[src/rtl/venus_adder_pkg.sv]
// Shared types and decode helpers for the pipelined add/subtract unit.
package venus_adder_pkg;

  typedef enum logic [1:0] {
    ADD_OP = 2'b00,
    SUB_OP = 2'b01,
    ADC_OP = 2'b10,
    SBB_OP = 2'b11
  } adder_op_t;

  // Subtracting ops invert operand b and report borrow instead of carry.
  function automatic logic op_is_sub(input adder_op_t op);
    return (op == SUB_OP) || (op == SBB_OP);
  endfunction

  // Carry into the lowest limb: SBB borrow-in becomes an inverted carry.
  function automatic logic op_cin(input adder_op_t op, input logic carry);
    case (op)
      ADD_OP:  return 1'b0;
      SUB_OP:  return 1'b1;
      ADC_OP:  return carry;
      default: return ~carry;
    endcase
  endfunction

endpackage

[src/rtl/adder_limb_stage.sv]
// One registered limb of the carry chain: adds a limb with carry-in and
// folds the limb's zero test into the running zero flag.
module adder_limb_stage #(
  parameter int unsigned LIMB = 8
) (
  input  logic            clk,
  input  logic            rst,
  input  logic            en,
  input  logic [LIMB-1:0] a,
  input  logic [LIMB-1:0] b,
  input  logic            cin,
  input  logic            zin,
  output logic [LIMB-1:0] sum,
  output logic            cout,
  output logic            zout
);

  logic [LIMB:0] total;

  // Limb add with carry-in, one bit wider to expose carry-out.
  always_comb begin
    total = {1'b0, a} + {1'b0, b} + {{LIMB{1'b0}}, cin};
  end

  // Capture limb sum, carry and accumulated zero when the stage advances.
  always_ff @(posedge clk or posedge rst) begin
    if (rst) begin
      sum  <= '0;
      cout <= 1'b0;
      zout <= 1'b0;
    end else if (en) begin
      sum  <= total[LIMB-1:0];
      cout <= total[LIMB];
      zout <= zin & (total[LIMB-1:0] == '0);
    end
  end

endmodule

[src/rtl/adder_pipe.sv]
// Pipelined add/subtract unit: the carry chain is split into STAGES limbs,
// one limb resolved per cycle, with a global-stall valid/ready handshake.
module adder_pipe
  import venus_adder_pkg::*;
#(
  parameter int unsigned WIDTH  = 32,
  parameter int unsigned STAGES = 4
) (
  input  logic             clk_i,
  input  logic             rst_i,
  input  logic             flush_i,
  input  logic             valid_i,
  output logic             ready_o,
  input  logic [WIDTH-1:0] opr0_i,
  input  logic [WIDTH-1:0] opr1_i,
  input  logic [1:0]       op_i,
  input  logic             carry_i,
  output logic             valid_o,
  input  logic             ready_i,
  output logic [WIDTH-1:0] result_o,
  output logic             zero_flag_o,
  output logic             pos_flag_o,
  output logic             neg_flag_o,
  output logic             overflow_flag_o,
  output logic             carry_flag_o
);

  localparam int unsigned LIMB = WIDTH / STAGES;
  localparam int unsigned LAST = STAGES - 1;

  if (WIDTH % STAGES != 0) begin : g_bad_cfg
    $error("adder_pipe: WIDTH (%0d) must be a multiple of STAGES (%0d)", WIDTH, STAGES);
  end

  logic             stall;
  logic             accept;
  adder_op_t        op_new;
  logic [WIDTH-1:0] b_new;

  logic [STAGES-1:0] valid_in, valid_q, ld;
  logic [STAGES-1:0] cin_in, zin_in, cout_q, zout_q;
  adder_op_t         op_in [STAGES];
  adder_op_t         op_q  [STAGES];
  logic [WIDTH-1:0]  a_in   [STAGES];
  logic [WIDTH-1:0]  a_q    [STAGES];
  logic [WIDTH-1:0]  b_in   [STAGES];
  logic [WIDTH-1:0]  b_q    [STAGES];
  logic [WIDTH-1:0]  res_in [STAGES];
  logic [WIDTH-1:0]  res_q  [STAGES];
  logic [WIDTH-1:0]  res_out[STAGES];
  logic [LIMB-1:0]   limb_sum[STAGES];
  logic              seen_q;

  assign valid_o = valid_q[LAST];
  assign stall   = valid_o & ~ready_i;
  assign ready_o = ~stall & ~flush_i;
  assign accept  = valid_i & ready_o;
  assign op_new  = adder_op_t'(op_i);
  assign b_new   = opr1_i ^ {WIDTH{op_is_sub(op_new)}};

  // Steer each stage's inputs: stage 0 from the ports, later stages from the
  // previous stage's registers; a stage loads only real, unstalled, unflushed ops.
  always_comb begin
    valid_in = '0;
    cin_in   = '0;
    zin_in   = '0;
    ld       = '0;
    valid_in[0] = accept;
    op_in[0]    = op_new;
    a_in[0]     = opr0_i;
    b_in[0]     = b_new;
    cin_in[0]   = op_cin(op_new, carry_i);
    zin_in[0]   = 1'b1;
    res_in[0]   = '0;
    for (int unsigned k = 1; k < STAGES; k++) begin
      valid_in[k] = valid_q[k-1];
      op_in[k]    = op_q[k-1];
      a_in[k]     = a_q[k-1];
      b_in[k]     = b_q[k-1];
      cin_in[k]   = cout_q[k-1];
      zin_in[k]   = zout_q[k-1];
      res_in[k]   = res_out[k-1];
    end
    for (int unsigned k = 0; k < STAGES; k++) begin
      ld[k] = valid_in[k] & ~stall & ~flush_i;
    end
  end

  // Merge each stage's freshly resolved limb into the lower result limbs.
  always_comb begin
    for (int unsigned k = 0; k < STAGES; k++) begin
      res_out[k] = res_q[k];
      res_out[k][k*LIMB +: LIMB] = limb_sum[k];
    end
  end

  for (genvar k = 0; k < STAGES; k++) begin : g_limb
    adder_limb_stage #(
      .LIMB(LIMB)
    ) u_limb (
      .clk  (clk_i),
      .rst  (rst_i),
      .en   (ld[k]),
      .a    (a_in[k][k*LIMB +: LIMB]),
      .b    (b_in[k][k*LIMB +: LIMB]),
      .cin  (cin_in[k]),
      .zin  (zin_in[k]),
      .sum  (limb_sum[k]),
      .cout (cout_q[k]),
      .zout (zout_q[k])
    );
  end

  // Stage valid shift register: flush kills everything, stall holds bubbles too.
  always_ff @(posedge clk_i or posedge rst_i) begin
    if (rst_i) begin
      valid_q <= '0;
    end else if (flush_i) begin
      valid_q <= '0;
    end else if (!stall) begin
      valid_q <= valid_in;
    end
  end

  // Operands, partial result and op kind travel alongside the limb adders.
  always_ff @(posedge clk_i or posedge rst_i) begin
    if (rst_i) begin
      for (int unsigned k = 0; k < STAGES; k++) begin
        op_q[k]  <= ADD_OP;
        a_q[k]   <= '0;
        b_q[k]   <= '0;
        res_q[k] <= '0;
      end
    end else begin
      for (int unsigned k = 0; k < STAGES; k++) begin
        if (ld[k]) begin
          op_q[k]  <= op_in[k];
          a_q[k]   <= a_in[k];
          b_q[k]   <= b_in[k];
          res_q[k] <= res_in[k];
        end
      end
    end
  end

  // Remembers that a result has been shown, so pos_flag stays 0 out of reset
  // even though the cleared result register has a zero sign bit.
  always_ff @(posedge clk_i or posedge rst_i) begin
    if (rst_i) begin
      seen_q <= 1'b0;
    end else if (valid_o) begin
      seen_q <= 1'b1;
    end
  end

  assign result_o        = res_out[LAST];
  assign zero_flag_o     = zout_q[LAST];
  assign neg_flag_o      = res_out[LAST][WIDTH-1];
  assign pos_flag_o      = (seen_q | valid_o) & ~res_out[LAST][WIDTH-1];
  assign overflow_flag_o = (a_q[LAST][WIDTH-1] == b_q[LAST][WIDTH-1]) &&
                           (res_out[LAST][WIDTH-1] != a_q[LAST][WIDTH-1]);
  assign carry_flag_o    = cout_q[LAST] ^ op_is_sub(op_q[LAST]);

endmodule
[config.mk]
export PLATFORM = ihp-sg13g2
export DESIGN_NAME = adder_pipe
export DESIGN_NICKNAME = d
export VERILOG_FILES = /design/src/rtl/venus_adder_pkg.sv /design/src/rtl/adder_limb_stage.sv /design/src/rtl/adder_pipe.sv
export SDC_FILE = /design/constraint.sdc
export NUM_CORES = 1
export LEC_CHECK = 0
export ABC_CLOCK_PERIOD_IN_PS = 4600
export BUFFER_PORTS_ARGS = -buffer_cell sg13g2_buf_1
export CORE_ASPECT_RATIO = 0.7
export CORE_MARGIN = 20
export CORE_UTILIZATION = 58
export DETAILED_ROUTE_END_ITERATION = 6
export HOLD_SLACK_MARGIN = 0.08
export PLACE_DENSITY = 0.82
export SYNTH_ARGS = -nofsm -noshare
export SYNTH_HDL_FRONTEND = slang
export SYNTH_SLANG_ARGS = --single-unit
[constraint.sdc]
create_clock -name clk_i -period 4.6 [get_ports clk_i]
set_clock_uncertainty 0.2 [all_clocks]
set_input_delay 0.46 -clock clk_i [delete_from_list [all_inputs] [get_ports clk_i]]
set_output_delay 0.46 -clock clk_i [all_outputs]
set_load 0.02 [all_outputs]
[ihp-sg13g2_excerpts/config.mk]
# From ihp-sg13g2/config.mk (excerpt)
# A value set with ?= is a default, which the design's own settings replace.
export DONT_USE_CELLS += \
sg13g2_lgcp_1 \
sg13g2_sighold \
sg13g2_slgcp_1 \
sg13g2_dfrbp_2
export IO_PLACER_V ?= Metal2
export IO_PLACER_H ?= Metal3
export CORE_MARGIN ?= 17.5
export PLACE_DENSITY ?= 0.65
export MIN_ROUTING_LAYER    ?= Metal2
export MAX_ROUTING_LAYER    ?= Metal5
[ihp-sg13g2_excerpts/tech.lef]
# From ihp-sg13g2/lef/sg13g2_tech.lef (excerpt)
LAYER Metal1
  TYPE ROUTING ;
  DIRECTION HORIZONTAL ;
  PITCH 0.42 ;
  WIDTH 0.16 ;
END Metal1
LAYER Metal2
  TYPE ROUTING ;
  DIRECTION VERTICAL ;
  PITCH 0.48 ;
  WIDTH 0.20 ;
END Metal2
LAYER Metal3
  TYPE ROUTING ;
  DIRECTION HORIZONTAL ;
  PITCH 0.42 ;
  WIDTH 0.20 ;
END Metal3
LAYER Metal4
  TYPE ROUTING ;
  DIRECTION VERTICAL ;
  PITCH 0.48 ;
  WIDTH 0.20 ;
END Metal4
LAYER Metal5
  TYPE ROUTING ;
  DIRECTION HORIZONTAL ;
  PITCH 0.42 ;
  WIDTH 0.20 ;
END Metal5
# From ihp-sg13g2/lef/sg13g2_stdcell.lef (excerpt)
SITE CoreSite
  CLASS CORE ;
  SIZE 0.48 BY 3.78 ;
END CoreSite
[ihp-sg13g2_excerpts/setRC.tcl]
# From ihp-sg13g2/setRC.tcl (excerpt)
# kohm/um and pF/um, for estimates until the routed wires are extracted.
set_layer_rc -layer Metal2 -resistance 2.53519E-03 -capacitance 1.69121E-04
set_layer_rc -layer Metal3 -resistance 1.54329E-03 -capacitance 1.82832E-04
set_layer_rc -layer Metal4 -resistance 6.31424E-04 -capacitance 1.66454E-04
set_layer_rc -layer Metal5 -resistance 6.84051E-04 -capacitance 8.57431E-05
set_wire_rc -signal -resistance 2.07259E-03 -capacitance 1.73072E-04
set_wire_rc -clock -resistance 2.48603E-03 -capacitance 1.44812E-04
[ihp-sg13g2_excerpts/cells.lib]
/* An excerpt, not the whole library; the values are those that the flow read. It holds, for a
   selection of cell families, the type with the most instances after synthesis of run 1. It also
   covers part of the worst setup path after layout of run 1. Delay tables are given for some arcs
   of that path, cut to the rows and columns near its slews and loads. Where several tables fit an
   arc's edges, the slowest sets its delay; tables that set no delay on this path are left out.
   Other cells, attributes and tables are omitted. */
/* ihp-sg13g2/lib/sg13g2_stdcell_typ_1p20V_25C.lib */
library (sg13g2_stdcell_typ_1p20V_25C) {
  delay_model : table_lookup;
  capacitive_load_unit (1,pf);
  leakage_power_unit : "1pW";
  time_unit : "1ns";
  voltage_unit : "1V";
  nom_temperature : 25;
  nom_voltage : 1.2;
  operating_conditions (sg13g2_stdcell_typ_1p20V_25C) {
    process : 1;
    temperature : 25;
    voltage : 1.2;
  }
  lu_table_template (TIMING_DELAY_7x7ds1) {
    variable_1 : input_net_transition;
    variable_2 : total_output_net_capacitance;
  }
  cell (sg13g2_buf_1) {
    area : 7.2576;
    pin (X) {
      direction : "output";
      function : "A";
      max_capacitance : 0.3;
      timing () {
        related_pin : "A";
        timing_sense : positive_unate;
        timing_type : combinational;
        cell_fall (TIMING_DELAY_7x7ds1) {
          index_1 ("0.0186, 0.0966, 0.174, 0.3294, 0.6408");
          index_2 ("0.001, 0.0234, 0.039, 0.0648");
          values ( \
            "0.0526983, 0.107891, 0.142774, 0.200168", \
            "0.0854813, 0.142136, 0.177085, 0.234525", \
            "0.105421, 0.163464, 0.198522, 0.256115", \
            "0.132725, 0.194589, 0.229552, 0.287209", \
            "0.16867, 0.237272, 0.27227, 0.32979" \
          );
        }
      }
    }
    pin (A) {
      direction : "input";
      capacitance : 0.00226339;
    }
  }
  cell (sg13g2_dfrbpq_1) {
    area : 48.9888;
    cell_leakage_power : 510.516;
    pin (Q) {
      direction : "output";
      function : "IQ";
      max_capacitance : 0.3;
    }
    pin (CLK) {
      direction : "input";
      capacitance : 0.00276968;
    }
    pin (D) {
      direction : "input";
      capacitance : 0.00141962;
    }
    pin (RESET_B) {
      direction : "input";
      capacitance : 0.00508666;
    }
    ff (IQ,IQN) {
      clear : "RESET_B'";
      clocked_on : "CLK";
      next_state : "D";
    }
  }
  cell (sg13g2_dlygate4sd3_1) {
    area : 16.3296;
    pin (X) {
      direction : "output";
      function : "A";
      max_capacitance : 0.3;
      timing () {
        related_pin : "A";
        timing_sense : positive_unate;
        timing_type : combinational;
        cell_fall (TIMING_DELAY_7x7ds1) {
          index_1 ("0.0186, 0.0966");
          index_2 ("0.001, 0.0234");
          values ( \
            "0.35893, 0.437052", \
            "0.402075, 0.480173" \
          );
        }
      }
    }
    pin (A) {
      direction : "input";
      capacitance : 0.00150175;
    }
  }
  cell (sg13g2_mux2_1) {
    area : 18.144;
    cell_leakage_power : 246.339;
    pin (X) {
      direction : "output";
      function : "(!S*A0)+(S*A1)";
      max_capacitance : 0.3;
      timing () {
        related_pin : "S";
        timing_sense : negative_unate;
        timing_type : combinational;
        when : "(A0 * !A1)";
        cell_rise (TIMING_DELAY_7x7ds1) {
          index_1 ("0.0186, 0.0966, 0.174, 0.3294");
          index_2 ("0.001, 0.0234, 0.039");
          values ( \
            "0.115562, 0.184804, 0.228487", \
            "0.148863, 0.218209, 0.261906", \
            "0.169573, 0.238893, 0.282511", \
            "0.198968, 0.268352, 0.312032" \
          );
        }
      }
    }
    pin (A0) {
      direction : "input";
      capacitance : 0.00278055;
    }
    pin (A1) {
      direction : "input";
      capacitance : 0.00288461;
    }
    pin (S) {
      direction : "input";
      capacitance : 0.00505031;
    }
  }
  cell (sg13g2_nand2_1) {
    area : 7.2576;
    cell_leakage_power : 81.2456;
    pin (Y) {
      direction : "output";
      function : "!(A*B)";
      max_capacitance : 0.3;
      timing () {
        related_pin : "B";
        timing_sense : negative_unate;
        timing_type : combinational;
        cell_fall (TIMING_DELAY_7x7ds1) {
          index_1 ("0.3294, 0.6408");
          index_2 ("0.001, 0.0234, 0.039");
          values ( \
            "0.0923331, 0.247586, 0.323694", \
            "0.116725, 0.327295, 0.421046" \
          );
        }
      }
    }
    pin (A) {
      direction : "input";
      capacitance : 0.00288593;
    }
    pin (B) {
      direction : "input";
      capacitance : 0.00297812;
    }
  }
  cell (sg13g2_nor2_1) {
    area : 7.2576;
    pin (Y) {
      direction : "output";
      function : "!(A+B)";
      max_capacitance : 0.3;
      timing () {
        related_pin : "A";
        timing_sense : negative_unate;
        timing_type : combinational;
        cell_rise (TIMING_DELAY_7x7ds1) {
          index_1 ("0.0186, 0.0966, 0.174");
          index_2 ("0.039, 0.0648, 0.108");
          values ( \
            "0.262696, 0.410879, 0.65908", \
            "0.294121, 0.442904, 0.691418", \
            "0.322426, 0.471306, 0.720053" \
          );
        }
      }
    }
    pin (A) {
      direction : "input";
      capacitance : 0.00304068;
    }
    pin (B) {
      direction : "input";
      capacitance : 0.00291906;
    }
  }
  cell (sg13g2_o21ai_1) {
    area : 9.072;
    cell_leakage_power : 126.64;
    pin (Y) {
      direction : "output";
      function : "!((A1+A2)*B1)";
      max_capacitance : 0.3;
    }
    pin (A1) {
      direction : "input";
      capacitance : 0.00337155;
    }
    pin (A2) {
      direction : "input";
      capacitance : 0.0033406;
    }
    pin (B1) {
      direction : "input";
      capacitance : 0.00320963;
    }
  }
  cell (sg13g2_xnor2_1) {
    area : 14.5152;
    cell_leakage_power : 194.767;
    pin (Y) {
      direction : "output";
      function : "!(A^B)";
      max_capacitance : 0.3;
    }
    pin (A) {
      direction : "input";
      capacitance : 0.00562179;
    }
    pin (B) {
      direction : "input";
      capacitance : 0.00508831;
    }
  }
}
**The excerpt's cells in the synthesized netlist of run 1**

Cells by type:

| cell | number | total area (µm²) |
|---|---|---|
| dfrbpq_1 | 195 | 9552.8 |
| mux2_1 | 129 | 2340.6 |
| nand2_1 | 102 | 740.3 |
| o21ai_1 | 94 | 852.8 |
| xnor2_1 | 64 | 929.0 |
| buf_1 | 36 | 261.3 |
| nor2_1 | 36 | 261.3 |
| other types (24) | 201 | 2100.7 |
| total | 857 | 17038.6 |

**Slew, load and delay along the final worst setup path of run 1**

Loads are pin plus wire capacitance. Wire resistance can move a delay away from a plain table lookup.

- Path type: input -> register
- Arrival at the input port: 0.4600 ns

Arcs:

| cell | timing arc | edge in and out | input wire delay (ns) | slew at the input (ns) | fanout | load (pF) | arc delay (ns) |
|---|---|---|---|---|---|---|---|
| dlygate4sd3_1 | A->X | fall->fall | 0.0000 | 0.0001 | 1 | 0.0027 | 0.3547 |
| buf_1 | A->X | fall->fall | 0.0000 | 0.0362 | 6 | 0.0255 | 0.1201 |
| nor2_1 | A->Y | fall->rise | 0.0003 | 0.0851 | 8 | 0.0430 | 0.3116 |
| nand2_1 | B->Y | rise->fall | 0.0015 | 0.3615 | 6 | 0.0223 | 0.2478 |
| buf_1 | A->X | fall->fall | 0.0002 | 0.1932 | 6 | 0.0266 | 0.1744 |
| buf_1 | A->X | fall->fall | 0.0004 | 0.0901 | 5 | 0.0210 | 0.1331 |
| buf_1 | A->X | fall->fall | 0.0003 | 0.0740 | 7 | 0.0430 | 0.1756 |
| buf_1 | A->X | fall->fall | 0.0009 | 0.1381 | 6 | 0.0313 | 0.1711 |
| buf_1 | A->X | fall->fall | 0.0002 | 0.1032 | 6 | 0.0344 | 0.1685 |
| mux2_1 | S->X | fall->rise | 0.0003 | 0.1124 | 1 | 0.0038 | 0.1618 |

- Arrival: 2.4828 ns
- Data required time: 4.6455 ns
- Setup slack: 2.1626 ns

==> summary.txt, run 1 <==
Global routing
  • First-pass GRT wire length: 46.12 mm
  • Antenna violations before repair: 0
  • Largest net degree at the start of global routing: 17
  • Overall Global Routing Usage: about 8.6%
  • Total overflow reported by the global router: 0
  • Vias in the first global route: around 7000

Min path
  • Tightest Hold Check Type: reg2reg

Drt
  • Average routed wire per standard cell: 27.02 um
  • Vias after detailed routing: between 6000 and 7000
  • Number of design rule violations left after detail routing: 0
  • Number of iterations in the first detailed-routing pass: 4
  • Final wirelength: roughly 29 mm
  • Drt initial violations: approximately 220
  • Vias per cell: 6.069
  • Detail Route Antenna Nets: 0

Synthesis
  • Number of warnings issued by yosys: 1
  • Synth unique cells: 31
  • Synth top cells by count: sg13g2_dfrbpq_1, sg13g2_mux2_1, sg13g2_nand2_1
  • Area share of the largest cell type after synthesis: between 50 and 60%
  • Count of state elements after synthesis: between 150 and 200
  • Synthesized Nets: ~930
  • Largest area contributor in the synthesized netlist: sg13g2_dfrbpq_1
  • Synthesized area per cell: 19.88 um^2
  • Post-synthesis instance total: 857
  • Largest cells by area after synthesis: sg13g2_dfrbpq_1, sg13g2_mux2_1, sg13g2_xnor2_1
  • Most common cell in the netlist: sg13g2_dfrbpq_1
  • Sequential share of the synthesized area: 56.07%
  • Most used DFF post-synth: sg13g2_dfrbpq_1
  • Cell area after technology mapping: approximately 17000 um^2

Die
  • Die Wd: 244.9 um
  • DIE HEIGHT: around 180 um
  • Overall die area: around 45000 um^2
  • Initial core utilization: around three fifths
  • Standard-cell row count: 37
  • Tap Count: 0
  • Ports placed on the boundary: 111
  • Floorplan core area: 28600 um^2

Finish
  • Number of filler instances in the final layout: between 1000 and 1500
  • Number of nets in the finished design: between 1000 and 1500
  • Proportion of layout cells with a drive suffix above 1: approximately 4.8%
  • Area added between synthesis and finish: 15.78%
  • Count of antenna diodes in the layout: 0
  • Post-Layout Cell Count: about 1100

Worst setup path
  • Critical path arrival: 2.48 ns
  • Highest-delay cell along the critical path: sg13g2_dlygate4sd3_1
  • Cell family contributing the most delay on the critical path: buffers and inverters
  • Critical path required time: approximately 4.7 ns
  • Cell mode on critical path: sg13g2_buf_1
  • CP Cell Sequence: dlygate4sd3_1, buf_1, nor2_1, nand2_1, buf_1, buf_1, buf_1, buf_1, buf_1, mux2_1
  • Nature of the critical path startpoint: input pin
  • Class of the most critical setup path: in2reg
  • Crit. End Element: register
  • Worst-path maximum fanout: 8
  • CP Buf/Inv Count: 7
  • Longest individual stage delay on the worst path: roughly 0.35 ns

Placed design
  • # port buffers: 110
  • Final HPWL DP: around 22 mm
  • Gpl congestion: about 0.52
  • Cells after DPL: between 900 and 1000
  • Placement Setup Slack: around 1.9 ns

Timing
  • Worst-Margin Slew: 0.4176 ns
  • Hold violation count in the final report: 0
  • Total negative slack: 0 ns
  • Final min period: around 2.4 ns
  • Achievable Freq: roughly 0.41 GHz
  • Worst slew margin relative to its limit: 83.35%
  • Setup slack after layout: 2.163 ns
  • Pins over their fanout limit: 1
  • Number of max-slew violations in the final report: 0
  • Smallest hold slack: about 0.081 ns
  • RSZ-0062 raised after global routing: no
  • Ratio of final minimum period to clock period: between 50 and 60%
  • Final setup viols: 0

Power and ir drop
  • Peak ir drop on the vdd network: 3215 uV
  • Pwr per Cell Area: around 290 nW/um^2
  • Cell leakage power: around 700 nW

Clock tree
  • Clk sinks: slightly below 200
  • Worst-case clock buffer depth: 3
  • Post-CTS clock slew at the launch and capture registers of the worst setup and hold paths: ~0.030 ns
  • Depth of the CTS H-tree: 5
  • TritonCTS clock tree: built
  • Post-CTS sizing: 0
  • Total clock buffers created by CTS: a little under 50
  • Root buf cell: sg13g2_buf_8
  • Latest clock arrival within the worst-skew pair: 0.36 ns
  • Post-CTS Setup Inserts: 0

Run status
  • Result of the run: complete, but fails checks
  • Violations in the final reports: max-fanout violations

Flow run
  • Max-capacitance violation count: 0
-- flip-flops by register name, indices dropped and copies added (netlist names) --
register and flops:
g_limb.u_limb.zout 4, op_q 1, op_in 3, g_limb.u_limb.cout 4
b_in 48, a_q 1, valid_q 4, g_limb.u_limb.sum 32
a_in 48, result_o 24, b_q 1, res_in 24
seen_q 1
-- per-layer routing --
layer	GRT usage (%)	part of all wire (%)	routed length, um
Metal5	0	0	0
Metal2	20.61	51	14600
Metal3	14.49	47	13520
Metal4	0.009893	2.3	650
-- stage by stage --
| step | total power [W] | cell area [um^2] | util (%) |
|---|---|---|---|
| floorplan | 0.003926 | 17040 | - |
| global placement | 0.004157 | 17960 | 62.81 |
| detailed placement | 0.004199 | 17960 | 62.81 |
| CTS | 0.005747 | 19730 | 68.98 |
| global route | 0.005955 | 19730 | 68.98 |
| finish | 0.005723 | 19730 | 68.98 |
-- where the power goes --
group | internal, W | switching (W)
sequential | 0.00298 | 0.000237
combinational | 0.000471 | 0.000508
clock | 0.00103 | 0.000498
total | 0.00448 | 0.00124
-- layout by cell type (no fill, tap or decap), types with 9 or more instances in the layout --
cell	instances
sg13g2_buf_1	189
sg13g2_dfrbpq_1	195
sg13g2_and2_1	14
sg13g2_nor2_1	36
sg13g2_nor3_1	15
sg13g2_o21ai_1	94
sg13g2_xnor2_1	64
sg13g2_xor2_1	27
sg13g2_dlygate4sd3_1	15
sg13g2_nand3_1	13
sg13g2_inv_1	29
sg13g2_a21oi_1	30
sg13g2_nor2b_1	9
sg13g2_buf_16	16
sg13g2_mux2_1	129
sg13g2_buf_8	33
sg13g2_a22oi_1	11
sg13g2_nand2_1	102
-- worst reg2reg max path: stages, from the launching register on --
cell	delay (ns)
sg13g2_dfrbpq_1	0.19
sg13g2_nor2b_1	0.21
sg13g2_nor2_1	0.21
sg13g2_nand2_1	0.16
sg13g2_buf_1	0.17
sg13g2_buf_1	0.15
sg13g2_buf_1	0.21
sg13g2_buf_1	0.20
sg13g2_buf_1	0.19
sg13g2_mux2_1	0.19
-- what timing repair did --
action                                  in CTS  in global routing
endpoints found under the hold margin       15                  0
hold buffers                                15                  0
endpoints found under the setup margin       0                  0
-- cells by family after synthesis --
logic type	share of synthesized area, %
mux	13.74
buf+inv	3.461
flops	56.07
xor+xnor	7.752
compound gates	8.431
simple gates	10.55
-- layout make-up --
| type | count | area, um^2 | area share, % |
|---|---|---|---|
| inverter | 26 | 141.5 | 0.7174 |
| timing repair buffer | 204 | 1617 | 8.195 |
| clock buffer | 49 | 1504 | 7.624 |
| multi-input combinational | 588 | 6897 | 34.96 |
| sequential | 195 | 9553 | 48.42 |
| clock inverter | 3 | 16.33 | 0.08277 |
-- path summary, 6_finish.rpt --
check,start,to,slack (ns),depth (start not counted)
worst max-delay path,flush_i,a_in[53]$_DFFE_PP0P_,2.16,10
worst min-delay path,g_limb[3].u_limb.sum[2]$_DFFE_PP0P_,g_limb[3].u_limb.sum[2]$_DFFE_PP0P_,0.08,2
worst max register to register,valid_q[3]$_DFFE_PP0P_,a_in[53]$_DFFE_PP0P_,2.40,9
worst min register to register,g_limb[3].u_limb.sum[2]$_DFFE_PP0P_,g_limb[3].u_limb.sum[2]$_DFFE_PP0P_,0.08,2
max in group asynchronous,rst_i,a_in[83]$_DFFE_PP0P_,2.86,7
min in group asynchronous,rst_i,valid_q[0]$_DFFE_PP0P_,0.19,2
No activity file was read; power rests on OpenSTA's default activity.
==> run 2, diff against run 1 <==
ABC_CLOCK_PERIOD_IN_PS = 2200   (was 4600)
CORE_UTILIZATION = 53   (was 58)
PLACE_DENSITY = 0.79   (was 0.82)
clock period = 2.2 ns   (was 4.6 ns; I/O delays follow)
==> run 2 against run 1 <==
The flow still finishes with violations (max-fanout violations); global-route usage decreased by 0.43 points; total power increased by 110%; sequential share of layout area decreased by 2.5 points; final cell count increased by 6.8%; register-to-register slack got worse by 2.2 ns; clock power increased by 110%; critical path depth increased by 1; largest power group unchanged.
==> summary.txt, run 2 (synthesized netlist as in run 1, its figures left out) <==
Timing
  • Number of max-slew violations in the final report: 0 (unchanged)
  • Final min period: around 2.0 ns
  • Ratio of final minimum period to clock period: 93.04%
  • Worst slew margin relative to its limit: 82.85% (-0.50 points)
  • Final setup viols: 0 (unchanged)
  • Hold violation count in the final report: 0 (unchanged)
  • Pins over their fanout limit: 1 (unchanged)
  • Achievable Freq: between 0.4 and 0.5 GHz
  • Total negative slack: 0 ns (unchanged)
  • Worst-Margin Slew: 0.4300 ns (+0.01243 ns)

Die
  • Die Wd: 254.3 um (+3.9%)
  • Overall die area: 48320 um^2 (+7.6%)
  • Tap Count: 0 (unchanged)
  • Floorplan core area: 30750 um^2 (+7.5%)
  • Standard-cell row count: 38 (+2.7%)
  • Ports placed on the boundary: 111 (unchanged)
  • Initial core utilization: 55.41% (-4.2 points)
  • DIE HEIGHT: 190.0 um (+3.6%)

Run status
  • Violations in the final reports: max-fanout violations
  • Result of the run: complete, but fails checks

Worst setup path
  • Class of the most critical setup path: reg2reg
  • Critical path arrival: 2.10 ns (-0.38 ns)
  • Crit. End Element: register
  • Start point of the critical path: g_limb[0].u_limb.cout$_DFFE_PP0P_
  • CP Buf/Inv Count: 0 (-7)
  • Startpoint of the worst register-to-register path: g_limb[0].u_limb.cout$_DFFE_PP0P_
  • Critical path required time: 2.25 ns (-2.40 ns)
  • CP Cell Sequence: o21ai_1, nand2_1, a21oi_1, a221oi_1, nor3_1, o21ai_1, xor2_1, mux2_1, a21oi_1, nor3_1, a21o_1
  • Worst-path maximum fanout: 4 (-4)
  • Highest-delay cell along the critical path: sg13g2_nor3_1
  • Nature of the critical path startpoint: register
  • Longest individual stage delay on the worst path: 0.26 ns (-0.09 ns)
  • Cell family contributing the most delay on the critical path: compound AO/OA/AOI/OAI gates

Global routing
  • Total overflow reported by the global router: 0 (unchanged)
  • Vias in the first global route: 7057 (+1.4%)
  • First-pass GRT wire length: 46.66 mm (+1.2%)
  • Antenna violations before repair: 0 (unchanged)
  • Largest net degree at the start of global routing: 17 (unchanged)
  • Overall Global Routing Usage: 8.166% (-0.43 points)

Clock tree
  • TritonCTS clock tree: built
  • Post-CTS clock slew at the launch and capture registers of the worst setup and hold paths: 0.03 ns (about the same)
  • Worst-case clock buffer depth: 3 (unchanged)
  • Clk sinks: 195 (unchanged)
  • Total clock buffers created by CTS: 49 (unchanged)
  • Root buf cell: sg13g2_buf_8
  • Latest clock arrival within the worst-skew pair: 0.37 ns (about the same)
  • Depth of the CTS H-tree: 5 (unchanged)

Min path
  • Tightest Hold Check Type: reg2reg
  • Hold Startpoint: g_limb[3].u_limb.sum[6]$_DFFE_PP0P_

Power and ir drop
  • Pwr per Cell Area: 581.4 nW/um^2 (+100%)
  • Cell leakage power: 791.9 nW (+13%)
  • Peak ir drop on the vdd network: 11000 uV (+240%)

Drt
  • Detail Route Antenna Nets: 0 (unchanged)
  • Number of design rule violations left after detail routing: 0 (unchanged)
  • Average routed wire per standard cell: 26.25 um (-2.9%)
  • Drt initial violations: 270 (+24%)
  • Number of iterations in the first detailed-routing pass: 4 (unchanged)
  • Final wirelength: 29.84 mm (+3.7%)
  • Vias per cell: 5.899 (-2.8%)
  • Vias after detailed routing: 6707 (+3.8%)

Flow run
  • Max-capacitance violation count: 0 (unchanged)

Finish
  • Most used cells in the layout excluding fill and tap cells: sg13g2_buf_1, sg13g2_dfrbpq_1, sg13g2_mux2_1, sg13g2_nand2_1, sg13g2_o21ai_1
  • Core utilization of the finished layout: 67.60% (-1.4 points)
  • Area added between synthesis and finish: 22.00%
  • Number of filler instances in the final layout: 1359 (+8.1%)
  • Count of antenna diodes in the layout: 0 (unchanged)
  • Proportion of layout cells with a drive suffix above 1: 5.893% (+1.1 points)
  • Post-route cell area: 20790 um^2 (+5.4%)
  • Area taken by multi-input logic gates: 6907 um^2 (+0.16%)
  • Most frequent standard cell in the layout excluding fill and tap cells: sg13g2_buf_1
  • Post-Layout Cell Count: 1137 (+6.8%)
  • Number of nets in the finished design: 1208 (+6.3%)
  • Storage element area: 9555 um^2 (about the same)

Placed design
  • # port buffers: 110 (unchanged)
  • Cell area reported after detailed placement: 18230 um^2 (+1.5%)
  • Final HPWL DP: 22.16 mm (+0.55%)
  • Cells after DPL: 1019 (+2.1%)
  • Gpl congestion: 0.5148 (-1.6%)
==> run 2: cell types whose count changed in the layout (fill, tap and decap cells not counted), moves of 3 or more <==
cell	change
sg13g2_buf_2	+5
sg13g2_buf_4	+3
sg13g2_buf_8	+5
sg13g2_buf_1	+14
sg13g2_dlygate4sd3_1	+44
==> run 2: layout make-up <==
| cell class | count | area share [%] |
|---|---|---|
| Inverter | 26 | 0.7070 |
| Clock inverter | 3 | 0.07855 |
| Multi-Input combinational cell | 588 | 33.23 |
| Sequential cell | 195 | 45.96 |
| Clock buffer | 49 | 7.236 |
| Timing Repair Buffer | 276 | 12.79 |
==> run 2: final timing paths <==
path,end,slack (ns),depth (start not counted)
hold / removal,g_limb[3].u_limb.sum[6]$_DFFE_PP0P_,0.08,2
setup reg to reg,g_limb[1].u_limb.zout$_DFFE_PP0P_,0.15,11
max in group asynchronous,result_o[3]$_DFFE_PP0P_,0.87,6
hold reg to reg,g_limb[3].u_limb.sum[6]$_DFFE_PP0P_,0.08,2
setup / recovery,g_limb[1].u_limb.zout$_DFFE_PP0P_,0.15,11
min in group asynchronous,a_in[55]$_DFFE_PP0P_,0.28,3
==> run 2: worst min-delay path, delay by kind of cell (launching register included) <==
family,cells,cell delay [ns]
AOI/OAI and AO/OA,1,0.04
DFF,1,0.17
and+or+nand+nor,1,0.03
==> run 2: through the flow <==
step	total power, W	worst slack [ns]	hold WS (ns)
CTS	0.01210	0.01358	0.08272
global placement	0.008719	0.06195	0.07028
detailed placement	0.008800	-0.05013	0.07534
floorplan	0.008157	0.1848	0.06205
finish	0.01209	0.1530	0.07857
global route	0.01258	-0.02766	0.09028
==> run 2: per-layer routing <==
layer   vias to the layer above  GRT usage [%]  wire (um)
Metal5                        -              0          0
Metal4                        0         0.1265        554
Metal3                      106          13.93      14200
Metal1                     3643              -          -
Metal2                     2958          19.17      15090
==> run 2: report_power, final <==
group	internal, W	switching (W)	total, W
Sequential	0.00622	0.000502	0.00672
Combinational	0.00107	0.00107	0.00213
Clock	0.00216	0.00107	0.00323
==> run 2: repair_timing <==
| action | CTS | global route |
|---|---|---|
| endpoints found under the setup margin | 0 | 6 |
| hold buffers | 60 | 0 |
| gates resized for setup | 0 | 3 |
| endpoints found under the hold margin | 66 | 0 |
| setup buffers | 0 | 7 |
